`src/rtl/output_arbiter.sv`:
```
// output_arbiter: wormhole output-port arbiter for a 5-port router, round-robin
// packet grant with tail release and forced release after MAX_FLITS flits.
module output_arbiter #(
    parameter int MAX_FLITS = 16
) (
    input  logic       clk,
    input  logic       rst_n,
    input  logic [4:0] req_i,
    input  logic [4:0] tail_i,
    input  logic       out_ready_i,
    output logic [3:0] address_route_o,
    output logic [4:0] gnt_o,
    output logic       xfer_o,
    output logic       busy_o,
    output logic       err_o
);
    localparam int CW = $clog2(MAX_FLITS + 1);

    typedef enum logic {IDLE, BUSY} state_t;

    state_t        state_q, state_d;
    logic [2:0]    owner_q, owner_d;
    logic [2:0]    ptr_q, ptr_d;
    logic [2:0]    pick;
    logic [3:0]    s;
    logic [CW-1:0] cnt_q, cnt_d;
    logic          err_q, err_d;
    logic          last;

    // Scan downward so the requester closest to ptr (smallest offset) wins.
    always_comb begin
        pick = ptr_q;
        s = '0;
        for (int i = 4; i >= 0; i--) begin
            s = {1'b0, ptr_q} + 4'(i);
            s = s >= 4'd5 ? s - 4'd5 : s;
            if (req_i[s[2:0]]) pick = s[2:0];
        end
    end

    assign xfer_o = state_q == BUSY && req_i[owner_q] && out_ready_i;
    assign last   = cnt_q == CW'(MAX_FLITS - 1);

    always_comb begin
        state_d = state_q;
        owner_d = owner_q;
        ptr_d   = ptr_q;
        cnt_d   = cnt_q;
        err_d   = 1'b0;
        if (state_q == IDLE) begin
            if (|req_i) begin
                state_d = BUSY;
                owner_d = pick;
                cnt_d   = '0;
            end
        end else if (xfer_o) begin
            cnt_d = cnt_q + CW'(1);
            if (tail_i[owner_q] || last) begin
                state_d = IDLE;
                cnt_d   = '0;
                ptr_d   = owner_q == 3'd4 ? 3'd0 : owner_q + 3'd1;
                err_d   = !tail_i[owner_q];
            end
        end
    end

    always_ff @(posedge clk or negedge rst_n) begin
        if (!rst_n) begin
            state_q <= IDLE;
            owner_q <= '0;
            ptr_q   <= '0;
            cnt_q   <= '0;
            err_q   <= 1'b0;
        end else begin
            state_q <= state_d;
            owner_q <= owner_d;
            ptr_q   <= ptr_d;
            cnt_q   <= cnt_d;
            err_q   <= err_d;
        end
    end

    assign busy_o          = state_q == BUSY;
    assign gnt_o           = busy_o ? 5'(1) << owner_q : 5'b00000;
    assign address_route_o = busy_o ? {1'b0, owner_q} : 4'b0111;
    assign err_o           = err_q;
endmodule

```
`config.mk`:
```
export PLATFORM = asap7
export DESIGN_NAME = output_arbiter
export DESIGN_NICKNAME = d
export VERILOG_FILES = /design/src/rtl/output_arbiter.sv
export SDC_FILE = /design/constraint.sdc
export NUM_CORES = 1
export LEC_CHECK = 0
export BUFFER_PORTS_ARGS = -buffer_cell BUFx2_ASAP7_75t_R
export CAP_MARGIN = 25
export CORE_ASPECT_RATIO = 0.75
export CORE_MARGIN = 1.2
export CORE_UTILIZATION = 59
export CORNER = WC
export CTS_CLUSTER_SIZE = 20
export DETAILED_ROUTE_END_ITERATION = 8
export GPL_ROUTABILITY_DRIVEN = 0
export PLACE_DENSITY = 0.82
export SLEW_MARGIN = 25
export SYNTH_ARGS = -nofsm -noshare
export SYNTH_HDL_FRONTEND = slang
export SYNTH_SLANG_ARGS = --single-unit
```
`constraint.sdc`:
```
# times in ps, capacitances in fF
create_clock -name clk -period 600 [get_ports clk]
set_input_delay 60 -clock clk [delete_from_list [all_inputs] [get_ports clk]]
set_output_delay 60 -clock clk [all_outputs]
set_load 2 [all_outputs]
```
# After elaboration in Yosys (flattened, before gate mapping)
# Cells that the tools add are included.
[classes]
n_reduce_logical = 9
n_bitwise = 1
n_eq_ne = 3
mux = 38
add_sub_neg = 11
shifts = 1
magnitude_cmp = 11
[ops]
columns = ["op", "n"]
rows = [
  ["two-way mux 3 bit", 12],
  ["two-way mux 5 bit", 5],
  ["< comparator 3 x 4 -> 1 bit (second input constant)", 6],
  ["binary-select mux 1 bit (select 3 bit)", 7],
  [">= comparator 4 x 3 -> 1 bit (second input constant)", 4],
  ["subtractor 3 bit (second input constant)", 5],
  ["two-way mux 1 bit", 14],
  ["adder 3 x 2 -> 4 bit (second input constant)", 2],
  ["adder 5 x 1 -> 5 bit (second input constant)", 1],
  ["== test 5 x 4 -> 1 bit (second input constant)", 1],
  ["OR reduction 5 bit", 1],
  ["<< shifter 1 x 3 -> 5 bit (first input constant)", 1],
  ["adder 3 x 1 -> 4 bit (second input constant)", 1],
  ["adder 3 x 3 -> 4 bit (second input constant)", 1],
  ["AND reduction 2 bit", 2],
  ["adder 3 x 1 -> 3 bit (second input constant)", 1],
  ["== test 3 bit (second input constant)", 1],
  [">= comparator 3 bit (second input constant)", 1],
  ["AND reduction 3 bit", 1],
  ["logical AND 1 bit", 2],
  ["inequality test 2 bit (second input constant)", 1],
  ["nonzero test 2 bit", 1],
  ["zero test 1 bit", 1],
  ["logical OR 1 bit", 1],
  ["NOT 1 bit", 1],
]
[word_totals]
ff_bits = 13
output_inout_bits = 12

# Logic depth before layout (Yosys ltp)
# Gate-level depths: netlist (run 1).
[depth]
depth_word = 10
depth_mapped = 9

# Worst setup path after synthesis (run 1)
# Ideal clock, no wire load.
[synth_timing]
path_type = "register -> register"
from = "register ptr_q[2]"
to = "register owner_q[0]"
setup_slack_ps = 125.3
setup_ps = 35.5
period_less_slack_ps = 474.7
t_required_ps = 564.5
path_stages_with_launch = 9
arrival_ps = 439.3
n_path_buf = 2
cell_sequence = "DFFASRHQNx1 > BUFx6f > BUFx12f > NAND2x1 > XNOR2x2 > OA211x2 > OR4x1 > AOI21x1 > AO221x2"
[synth_via]
elab_chain_len = 10
word_cells_on_any_way = 34
[synth_rtl]
columns = ["item", "line_no", "text"]
rows = [
  ["start, declared", "23", "logic [2:0] ptr_q, ptr_d;"],
  ["start signal, assigned", "77", "ptr_q <= ptr_d;"],
  ["adder 3 x 3 -> 4 bit", "35", "s = {1'b0, ptr_q} + 4'(i);"],
  [">= comparator 4 x 3 -> 1 bit / subtractor 3 bit (equally long branches)", "36", "s = s >= 4'd5 ? s - 4'd5 : s;"],
  ["two-way mux 3 bit", "36", ""],
  ["binary-select mux 1 bit (select 3 bit)", "37", "if (req_i[s[2:0]]) pick = s[2:0];"],
  ["two-way mux 1 bit (not written as such)", "37", ""],
  ["two-way mux 3 bit (4 in a row)", "37", ""],
  ["two-way mux 3 bit *", "37", ""],
  ["end signal, assigned", "76", "owner_q <= owner_d;"],
  ["end, declared", "22", "logic [2:0] owner_q, owner_d;"],
]
# Every way passes the cells marked *; elsewhere a longest branch is shown, timed or not. The select of a mux whose other input is x is not followed.
# A chain may end at the register's enable or synchronous reset.

# Worst setup path in the final report (run 1)
[layout_timing]
from = "register ptr_q[0]"
to = "register owner_q[0]"
# The elaborated chain is that of the path after synthesis.

==> impl_metrics.tcl, run 1 <==
set metrics [dict create \
    num_vias 2256 \
    ios 25 \
    worst_slew_pin_slew_ps 165 \
    wire_per_inst_um 1.85 \
    rr_endpoint "owner_q[0]$_DFFE_PN0P_" \
    grt_pass1_vias 1987 \
    drt-vias-per-instance 7.52 \
    cp.required_ps 635 \
    drive_above_1_share_pct 41.9 \
    clk_path_buf_depth 2 \
    drc 0 \
    fin_crit_sh_pct 87.8 \
    drt_iter0_markers 91 \
    place_inst 295 \
    final_nets 274 \
    rsz0062_at_grt "false" \
    wl_m2_um 219 \
    worstPathArrival_ps 562 \
    wl_um 555 \
    worst-r2r-cell-count 7 \
    fin_tns_setup_ps 0 \
    cts_tree "built" \
    r2r-start "ptr_q[0]$_DFFE_PN0P_" \
    hp-class "in2async" \
    diodes 0 \
    pre_cts_ws_ps 82.8 \
    power.leakage_uw 0.295 \
    rows 20 \
    drv_slew 0 \
    ant_nets 0 \
    chipHeight_um 8.21 \
    postPlaceCellArea_sq_um 28.0 \
    fin_crit_ps 527 \
    critPathKind "reg2reg" \
    slowest_delay_ps 133 \
    synth-seq-cells 13 \
    ff2ff_setup_slack_ps 73 \
    grt_max_degree 23 \
    grt_pass1_wl_um 924 \
    final_common_cell "BUFx2" \
    yosys_warnings 1 \
    clkLatencyLatePin_ps 61 \
    outcome "finished, final reports clean" \
    hold_violations 0 \
    htreeDepth 1 \
    track_usage_pct 8.35 \
    crit_slowest_cell "DFFASRHQNx1" \
    ys_seq_area_share_pct 18.6 \
    syn_avg_cell_area_sq_um 0.112 \
    wl_m4_um 93 \
    core_sq_um 41.4 \
    fin_cells 300 \
    ir_drop_mv 2.93 \
    die_area_sq_um 83.3 \
    ys_types 41 \
    cp-start-kind "flop" \
    finalWorstSetupSlack_ps 73.4 \
    port_buffers 23 \
    dp_hpwl_um 421 \
    area_growth_pct 7.19 \
    worst_setup_path_end_kind "flop" \
    max_cap_violations 0 \
    power_density_nw_per_um2 10100 \
    setup_viol 0 \
    cts.reportedPaths.clkPinSlew_ps 37 \
    syn_area_sq_um 26.6 \
    first_pass_iters 4 \
    syn-instance-count 237 \
    worst-path-max-fanout 17 \
    slew_headroom_pct 48.5 \
    clock-sinks 13 \
    grt_overflow 0 \
    die_x_um 10.1 \
    root_buffer "BUFx2" \
    post-cts-setup-buffer-count 0 \
    start_util_pct 64.1 \
    m3_wirelength_um 234 \
    fmax_mhz 1900 \
    stdcell_area_sq_um 28.5 \
    skew_ps 4.85 \
    numCtsBuffers 3 \
    most-common-layout-cells "BUFx2 (29), AO21x1 (28), INVx1 (21)" \
    crit_chain "INVx2, NAND2x1, XNOR2x2, OA211x2, OR4x1, AOI21x1, AO221x2" \
]
==> Yosys cell counts <==
cell | number | area share [%]
AO21x1 | 28 | 9.2
INVx1 | 21 | 3.5
AND2x2 | 18 | 5.9
NAND2x1 | 18 | 5.9
OA21x2 | 16 | 6.2
OA211x2 | 14 | 6.2
OR3x1 | 14 | 4.6
DFFASRHQNx1 | 13 | 19
AND3x1 | 12 | 4.0
OR2x2 | 10 | 3.3
BUFx2 | 8 | 2.2
BUFx6f | 7 | 3.8
NOR2x1 | 7 | 2.3
AO221x1 | 5 | 2.7
AOI21x1 | 4 | 1.8
BUFx3 | 4 | 1.3
AND4x1 | 3 | 1.2
AO211x2 | 3 | 2.6
AO32x1 | 3 | 1.3
INVx2 | 3 | 0.66
AO21x2 | 2 | 0.77
BUFx4f | 2 | 0.88
OAI21x1 | 2 | 0.88
OR4x1 | 2 | 0.77
XNOR2x2 | 2 | 1.2
AND2x4 | 1 | 0.55
AO221x2 | 1 | 0.60
AO22x1 | 1 | 0.49
AOI211x1 | 1 | 0.66
AOI22x1 | 1 | 0.55
BUFx12f | 1 | 0.99
INVx3 | 1 | 0.27
MAJx2 | 1 | 0.49
NAND2x2 | 1 | 0.55
OA22x2 | 1 | 0.55
OA33x2 | 1 | 0.55
OR5x1 | 1 | 0.44
TIEHIx1 | 1 | 0.16
TIELOx1 | 1 | 0.16
XNOR2x1 | 1 | 0.66
XOR2x2 | 1 | 0.60
==> final cells by class <==
type	count	area, sq um
well taps	40	1.17
fillers	235	12.9
flip-flops and latches	13	4.93
inverters	25	1.17
repair buffers	29	2.25
tie cells	14	0.612
clock buffers	4	0.423
multi-input cells	175	17.9
==> power by group <==
| part | internal, uW | leakage, uW | switching (uW) |
|---|---|---|---|
| Combinational | 117 | 0.257 | 111 |
| Clock | 9.44 | 0.00707 | 6.60 |
| Sequential | 29.6 | 0.0309 | 12.9 |
| Total | 156 | 0.295 | 131 |
==> critical path: cells and delay by family (launching register included) <==
kind,cells,cell delay [ps]
buffers and inverters,1,67
XOR/XNOR,1,67
AO/OA/AOI/OAI,3,105
AND/OR/NAND/NOR,2,125
flip-flops,1,133
==> state kept, by name, indices dropped and copies added, names as in the netlist <==
register	flops
owner_q	3
busy_o	1
ptr_q	3
cnt_q	5
err_o	1
==> cell families after synthesis <==
group | after synthesis | synth area share, %
fa+ha+maj | 1 | 0.494
flops | 13 | 18.6
buf+inv | 47 | 13.6
compound gates | 83 | 35.0
simple gates | 87 | 29.5
xor+xnor | 4 | 2.47
other cells | 2 | 0.329
==> worst max-delay path by stage <==
stage / from / endpoint / slack (ps)
floorplan: ptr_q[2]$_DFFE_PN0P_ / owner_q[0]$_DFFE_PN0P_ / 125
detailed placement: ptr_q[1]$_DFFE_PN0P_ / owner_q[0]$_DFFE_PN0P_ / 83
global placement: ptr_q[1]$_DFFE_PN0P_ / owner_q[0]$_DFFE_PN0P_ / 92
finish: ptr_q[0]$_DFFE_PN0P_ / owner_q[0]$_DFFE_PN0P_ / 73
global route: ptr_q[0]$_DFFE_PN0P_ / owner_q[0]$_DFFE_PN0P_ / 55
CTS: ptr_q[0]$_DFFE_PN0P_ / owner_q[0]$_DFFE_PN0P_ / 76
==> through the flow <==
stage	total power [uW]	util [%]	hold WS, ps
finish	287	68.7	19.9
global route	300	68.7	17.4
CTS	284	68.7	18.9
detailed placement	268	67.5	74.5
global placement	266	67.5	75.0
floorplan	257	-	31.8
==> repair_timing <==
item | CTS | global route
endpoints found under the hold margin | 13 | 0
gates resized for setup | 0 | 0
hold buffers | 1 | 0
==> routing by layer <==
| layer | GRT usage, % | share of wire (%) | vias up |
|---|---|---|---|
| M1 | - | - | 856 |
| M2 | 22.4 | 39 | 1182 |
| M3 | 14.2 | 42 | 206 |
| M4 | 3.51 | 17 | 12 |
| M5 | 0.820 | 1.3 | 0 |
| M6 | 0 | 0 | 0 |
| M7 | 0 | 0 | - |
Note: power is estimated with default switching activity, not from simulation.
==> run 2: changes to the inputs <==
- CORE_UTILIZATION: 59 -> 58
- PLACE_DENSITY: 0.82 -> 0.81
- SETUP_SLACK_MARGIN: not set -> 30.0
==> impl_metrics.tcl, run 2 (same netlist as run 1, synthesis figures left out) <==
set metrics [dict create \
    rows 21 \
    outcome "finished, final reports clean" \
    power_density_nw_per_um2 9920 \
    diodes 0 \
    cts_tree "built" \
    hold_violations 0 \
    largest_reg_flops 5 \
    ir_drop_mv 3.04 \
    hp-class "in2async" \
    worst_setup_path_end_kind "flop" \
    power.total_uw 282 \
    r2r-start "ptr_q[1]$_DFFE_PN0P_" \
    cp.required_ps 639 \
    drc 0 \
    grt_overflow 0 \
    dp_hpwl_um 424 \
    num_vias 2253 \
    cp.depth 6 \
    grt_pass1_vias 1938 \
    pre_cts_ws_ps 78.9 \
    crit_slowest_cell "DFFASRHQNx1" \
    ios 25 \
    core_sq_um 43.8 \
    drt_iter0_markers 106 \
    clock-sinks 13 \
    htreeDepth 1 \
    setup_viol 0 \
    slowest_delay_ps 156 \
    fin_crit_sh_pct 87.7 \
    max_cap_violations 0 \
    rsz0062_at_grt "false" \
    final_common_cell "BUFx2" \
    root_buffer "BUFx2" \
    skew_ps 6.66 \
    drv_slew 0 \
    ff2ff_setup_slack_ps 74 \
    fmax_mhz 1900 \
    largest_register "cnt_q" \
    cts.reportedPaths.clkPinSlew_ps 42 \
    start_util_pct 60.6 \
    fin_tns_setup_ps 0 \
    worst-r2r-cell-count 6 \
    track_usage_pct 8.10 \
    critPathKind "reg2reg" \
    die_area_sq_um 84.3 \
    most-common-layout-cells "BUFx2 (32), AO21x1 (28), INVx1 (21)" \
    crit_chain "INVx2, OA211x2, OA211x2, OR4x1, AOI21x1, AO221x2" \
    drt-vias-per-instance 7.44 \
    area_growth_pct 6.92 \
    final_nets 275 \
    die_x_um 10.2 \
    grt_pass1_wl_um 897 \
    wl_um 550 \
    ant_nets 0 \
    worstPathArrival_ps 565 \
    path_buf_inv 1 \
    reg_top3 "cnt_q: 5 flops, owner_q: 3 flops, ptr_q: 3 flops" \
    grt_max_degree 24 \
    finalWorstSetupSlack_ps 74.0 \
    timing.critical_path.mode_cell "OA211x2" \
    clkLatencyLatePin_ps 64 \
    power.leakage_uw 0.291 \
    crit_family "compound AO/OA/AOI/OAI gates" \
    numCtsBuffers 3 \
    worst-path-max-fanout 17 \
    worst_slew_pin_slew_ps 165 \
    wire_per_inst_um 1.82 \
    chipHeight_um 8.26 \
    cp-endpoint "owner_q[0]$_DFFE_PN0P_" \
    cp-start-kind "flop" \
    crit_start "ptr_q[1]$_DFFE_PN0P_" \
    port_buffers 23 \
    fin_crit_ps 526 \
    timing.hold.ws_ps 16.7 \
    rr_endpoint "owner_q[0]$_DFFE_PN0P_" \
    clk_path_buf_depth 2 \
    slew_headroom_pct 48.3 \
    drive_above_1_share_pct 42.1 \
    first_pass_iters 2 \
]
[run 2: cell types whose count changed in the layout (fill, tap and decap cells not counted), sizes merged]
cell,delta
BUF,+1
[run 2: per-layer routing]
layer	vias up	GRT usage, %	wire, um
M5	0	1.17	10
M2	1209	21.1	210
M7	-	0	0
M1	859	-	-
M6	0	0	0
M4	13	2.97	88
M3	172	14.4	240
[run 2: how the worst min path moves through the flow]
stage	cells after the start	slack [ps]	endpoint	from
after floorplan	0	32	busy_o$_DFF_PN0_	rst_n
after global placement	1	76	cnt_q[2]$_DFFE_PN0P_	rst_n
after detailed placement	1	75	cnt_q[2]$_DFFE_PN0P_	rst_n
after CTS	2	19	busy_o$_DFF_PN0_	rst_n
after global routing	2	20	cnt_q[3]$_DFFE_PN0P_	rst_n
final	2	17	busy_o$_DFF_PN0_	rst_n
[run 2: metrics by stage]
step                cells  utilization (%)  instance area [sq um]
floorplan             249                -                   27.1
CTS                   303             64.8                   28.4
global placement      298             64.0                   28.0
detailed placement    298             64.0                   28.0
global route          303             64.8                   28.4
finish                303             64.8                   28.4
[run 2: where the power goes]
part           internal, uW  switching, uW
combinational           116            112
clock                  5.26           6.97
sequential             29.6           11.2
total                   151            130
[run 2: final cells by class]
| class | instances | area (sq um) |
|---|---|---|
| repair buffers | 30 | 2.25 |
| clock buffers | 4 | 0.292 |
| tie cells | 14 | 0.612 |
| well taps | 42 | 1.22 |
| inverters | 25 | 1.17 |
| flip-flops and latches | 13 | 4.93 |
| multi-input cells | 175 | 17.9 |
| fillers | 256 | 15.4 |
[run 2: repair_timing]
action	CTS	global route
endpoints found under the hold margin	13	0
setup buffers	0	0
gates resized for setup	0	0
hold buffers	1	0
==> run 3: changes to the inputs <==
- CELL_PAD_IN_SITES_DETAIL_PLACEMENT: not set -> 0
- CELL_PAD_IN_SITES_GLOBAL_PLACEMENT: not set -> 1
- CORE_UTILIZATION: 58 -> 47
- CTS_BUF_LIST: not set -> BUFx4_ASAP7_75t_R
- PLACE_DENSITY: 0.81 -> not set
- PLACE_DENSITY_LB_ADDON: not set -> 0.1
==> impl_metrics.tcl, run 3 (same netlist as run 1, synthesis figures left out) <==
set metrics [dict create \
    outcome "finished, final reports clean" \
    most-common-layout-cells "AO21x1 (28), BUFx2 (28), INVx1 (21)" \
    power_density_nw_per_um2 9940 \
    num_vias 2188 \
    cts_tree "built" \
    slowest_delay_ps 162 \
    crit_slowest_cell "DFFASRHQNx1" \
    grtUsagem2_pct 19.8 \
    worst_slew_pin_slew_ps 180 \
    numCtsBuffers 3 \
    htreeDepth 1 \
    stdcell_area_sq_um 28.6 \
    die_area_sq_um 98.7 \
    drive_above_1_share_pct 42.1 \
    port_buffers 23 \
    path_buf_inv 1 \
    worst_setup_path_end_kind "flop" \
    first_pass_iters 3 \
    slew_headroom_pct 43.7 \
    seqPwrFrac_pct 15.8 \
    setup_viol 0 \
    chipHeight_um 8.91 \
    area_growth_pct 7.69 \
    clk_path_buf_depth 2 \
    core_sq_um 53.3 \
    track_usage_pct 6.99 \
    fin_crit_ps 544 \
    switchingPower_uw 129 \
    busiest_layer "M2" \
    drt_iter0_markers 88 \
    timing.critical_path.mode_cell "OA211x2" \
    clock-sinks 13 \
    worst-path-max-fanout 17 \
    grt_max_degree 22 \
    grt_pass1_vias 1868 \
    max_cap_violations 0 \
    postLayoutCoreUtil_pct 53.6 \
    switching_share_pct 45.3 \
    cts.reportedPaths.clkPinSlew_ps 28 \
    reg_top3 "cnt_q: 5 flops, owner_q: 3 flops, ptr_q: 3 flops" \
    worstPathArrival_ps 588 \
    cp.required_ps 644 \
    dp_hpwl_um 423 \
    grt_overflow 0 \
    fmax_mhz 1840 \
    final_nets 275 \
    place_inst 302 \
    drc 0 \
    diodes 0 \
    fin_cells 307 \
    start_util_pct 49.8 \
    ant_nets 0 \
    crit_family "compound AO/OA/AOI/OAI gates" \
    die_x_um 11.1 \
    rr_endpoint "owner_q[0]$_DFFE_PN0P_" \
    grt_pass1_wl_um 906 \
    wire_per_inst_um 1.80 \
    largest_reg_flops 5 \
    drt-vias-per-instance 7.13 \
    root_buffer "BUFx4" \
    intPower_uw 155 \
    hp-class "in2async" \
    fin_tns_setup_ps 0 \
    drv_slew 0 \
    r2r-start "ptr_q[1]$_DFFE_PN0P_" \
    hold_violations 0 \
    power_frac_clock_pct 5.7 \
    worst-r2r-cell-count 6 \
    largest_register "cnt_q" \
    power.leakage_uw 0.293 \
    fin_crit_sh_pct 90.6 \
    clkLatencyLatePin_ps 71 \
    ff2ff_setup_slack_ps 56 \
    rsz0062_at_grt "false" \
    use_m4_pct 2.79 \
    crit_chain "INVx2, OA211x2, OA211x2, OR4x1, AOI21x1, AO221x2" \
    ios 25 \
    skew_ps 3.69 \
    combPwrFrac_pct 78.5 \
    critPathKind "reg2reg" \
    cp-start-kind "flop" \
    ir_drop_mv 3.23 \
    grt_util_m3_pct 10.8 \
    rows 23 \
    postPlaceCellArea_sq_um 28.1 \
    wl_um 553 \
]
[run 3: cell count changes in the layout (fill, tap and decap cells not counted)]
cell / before / now
BUFx4: 0 / 4
BUFx3: 1 / 2
BUFx5: 1 / 0
BUFx2: 32 / 28
[run 3: per-layer routing]
metal  up-vias  wire length (um)
M3         155               218
M7           -                 0
M1         858                 -
M5           0                 8
M4           9                76
M2        1166               249
M6           0                 0
[run 3: worst max-delay path by stage]
stage                               from                      to  slack, ps  depth (start not counted)
finish              ptr_q[1]$_DFFE_PN0P_  owner_q[0]$_DFFE_PN0P_         56                          6
global route        ptr_q[1]$_DFFE_PN0P_  owner_q[0]$_DFFE_PN0P_         38                          6
CTS                 ptr_q[1]$_DFFE_PN0P_  owner_q[0]$_DFFE_PN0P_         60                          6
detailed placement  ptr_q[1]$_DFFE_PN0P_  owner_q[0]$_DFFE_PN0P_         62                          6
global placement    ptr_q[1]$_DFFE_PN0P_  owner_q[0]$_DFFE_PN0P_         68                          6
floorplan           ptr_q[2]$_DFFE_PN0P_  owner_q[0]$_DFFE_PN0P_        125                          8
[run 3: metrics by stage]
| stage | worst slack [ps] | hold slack, ps | total power, uW |
|---|---|---|---|
| 3_5_place_dp | 62.0 | 77.2 | 267 |
| 4_1_cts | 60.1 | 17.0 | 284 |
| 2_1_floorplan | 125 | 31.8 | 257 |
| 6_report | 56.2 | 15.0 | 284 |
| 3_3_place_gp | 67.7 | 76.9 | 269 |
| 5_1_grt | 38.4 | 18.0 | 298 |
[run 3: power groups by stage]
stage	sequential [uW]	clock, uW	combinational (uW)
after CTS	44.8	16.3	223
final	44.8	16.2	223
after global placement	45.1	0	224
after global routing	46.1	17.1	235
after floorplan	36.7	0	220
after detailed placement	45.2	0	222
[run 3: worst register-to-register path, delay by kind of cell, from the launching register on]
| family | cells | stage delay [ps] |
|---|---|---|
| simple gates | 1 | 64 |
| compound gates | 4 | 202 |
| flops | 1 | 162 |
| buf+inv | 1 | 90 |
[run 3: area by class of cell]
type / count / area, sq um
well taps: 46 / 1.34
flip-flops and latches: 13 / 4.93
inverters: 25 / 1.17
repair buffers: 30 / 2.22
clock buffers: 4 / 0.408
multi-input cells: 175 / 17.9
fillers: 340 / 24.7
tie cells: 14 / 0.612
[run 3: what timing repair did]
item                                   in CTS  in global routing
resized for setup                           0                  0
hold buffers                                1                  0
endpoints found under the hold margin      13                  0
setup buffers                               0                  0
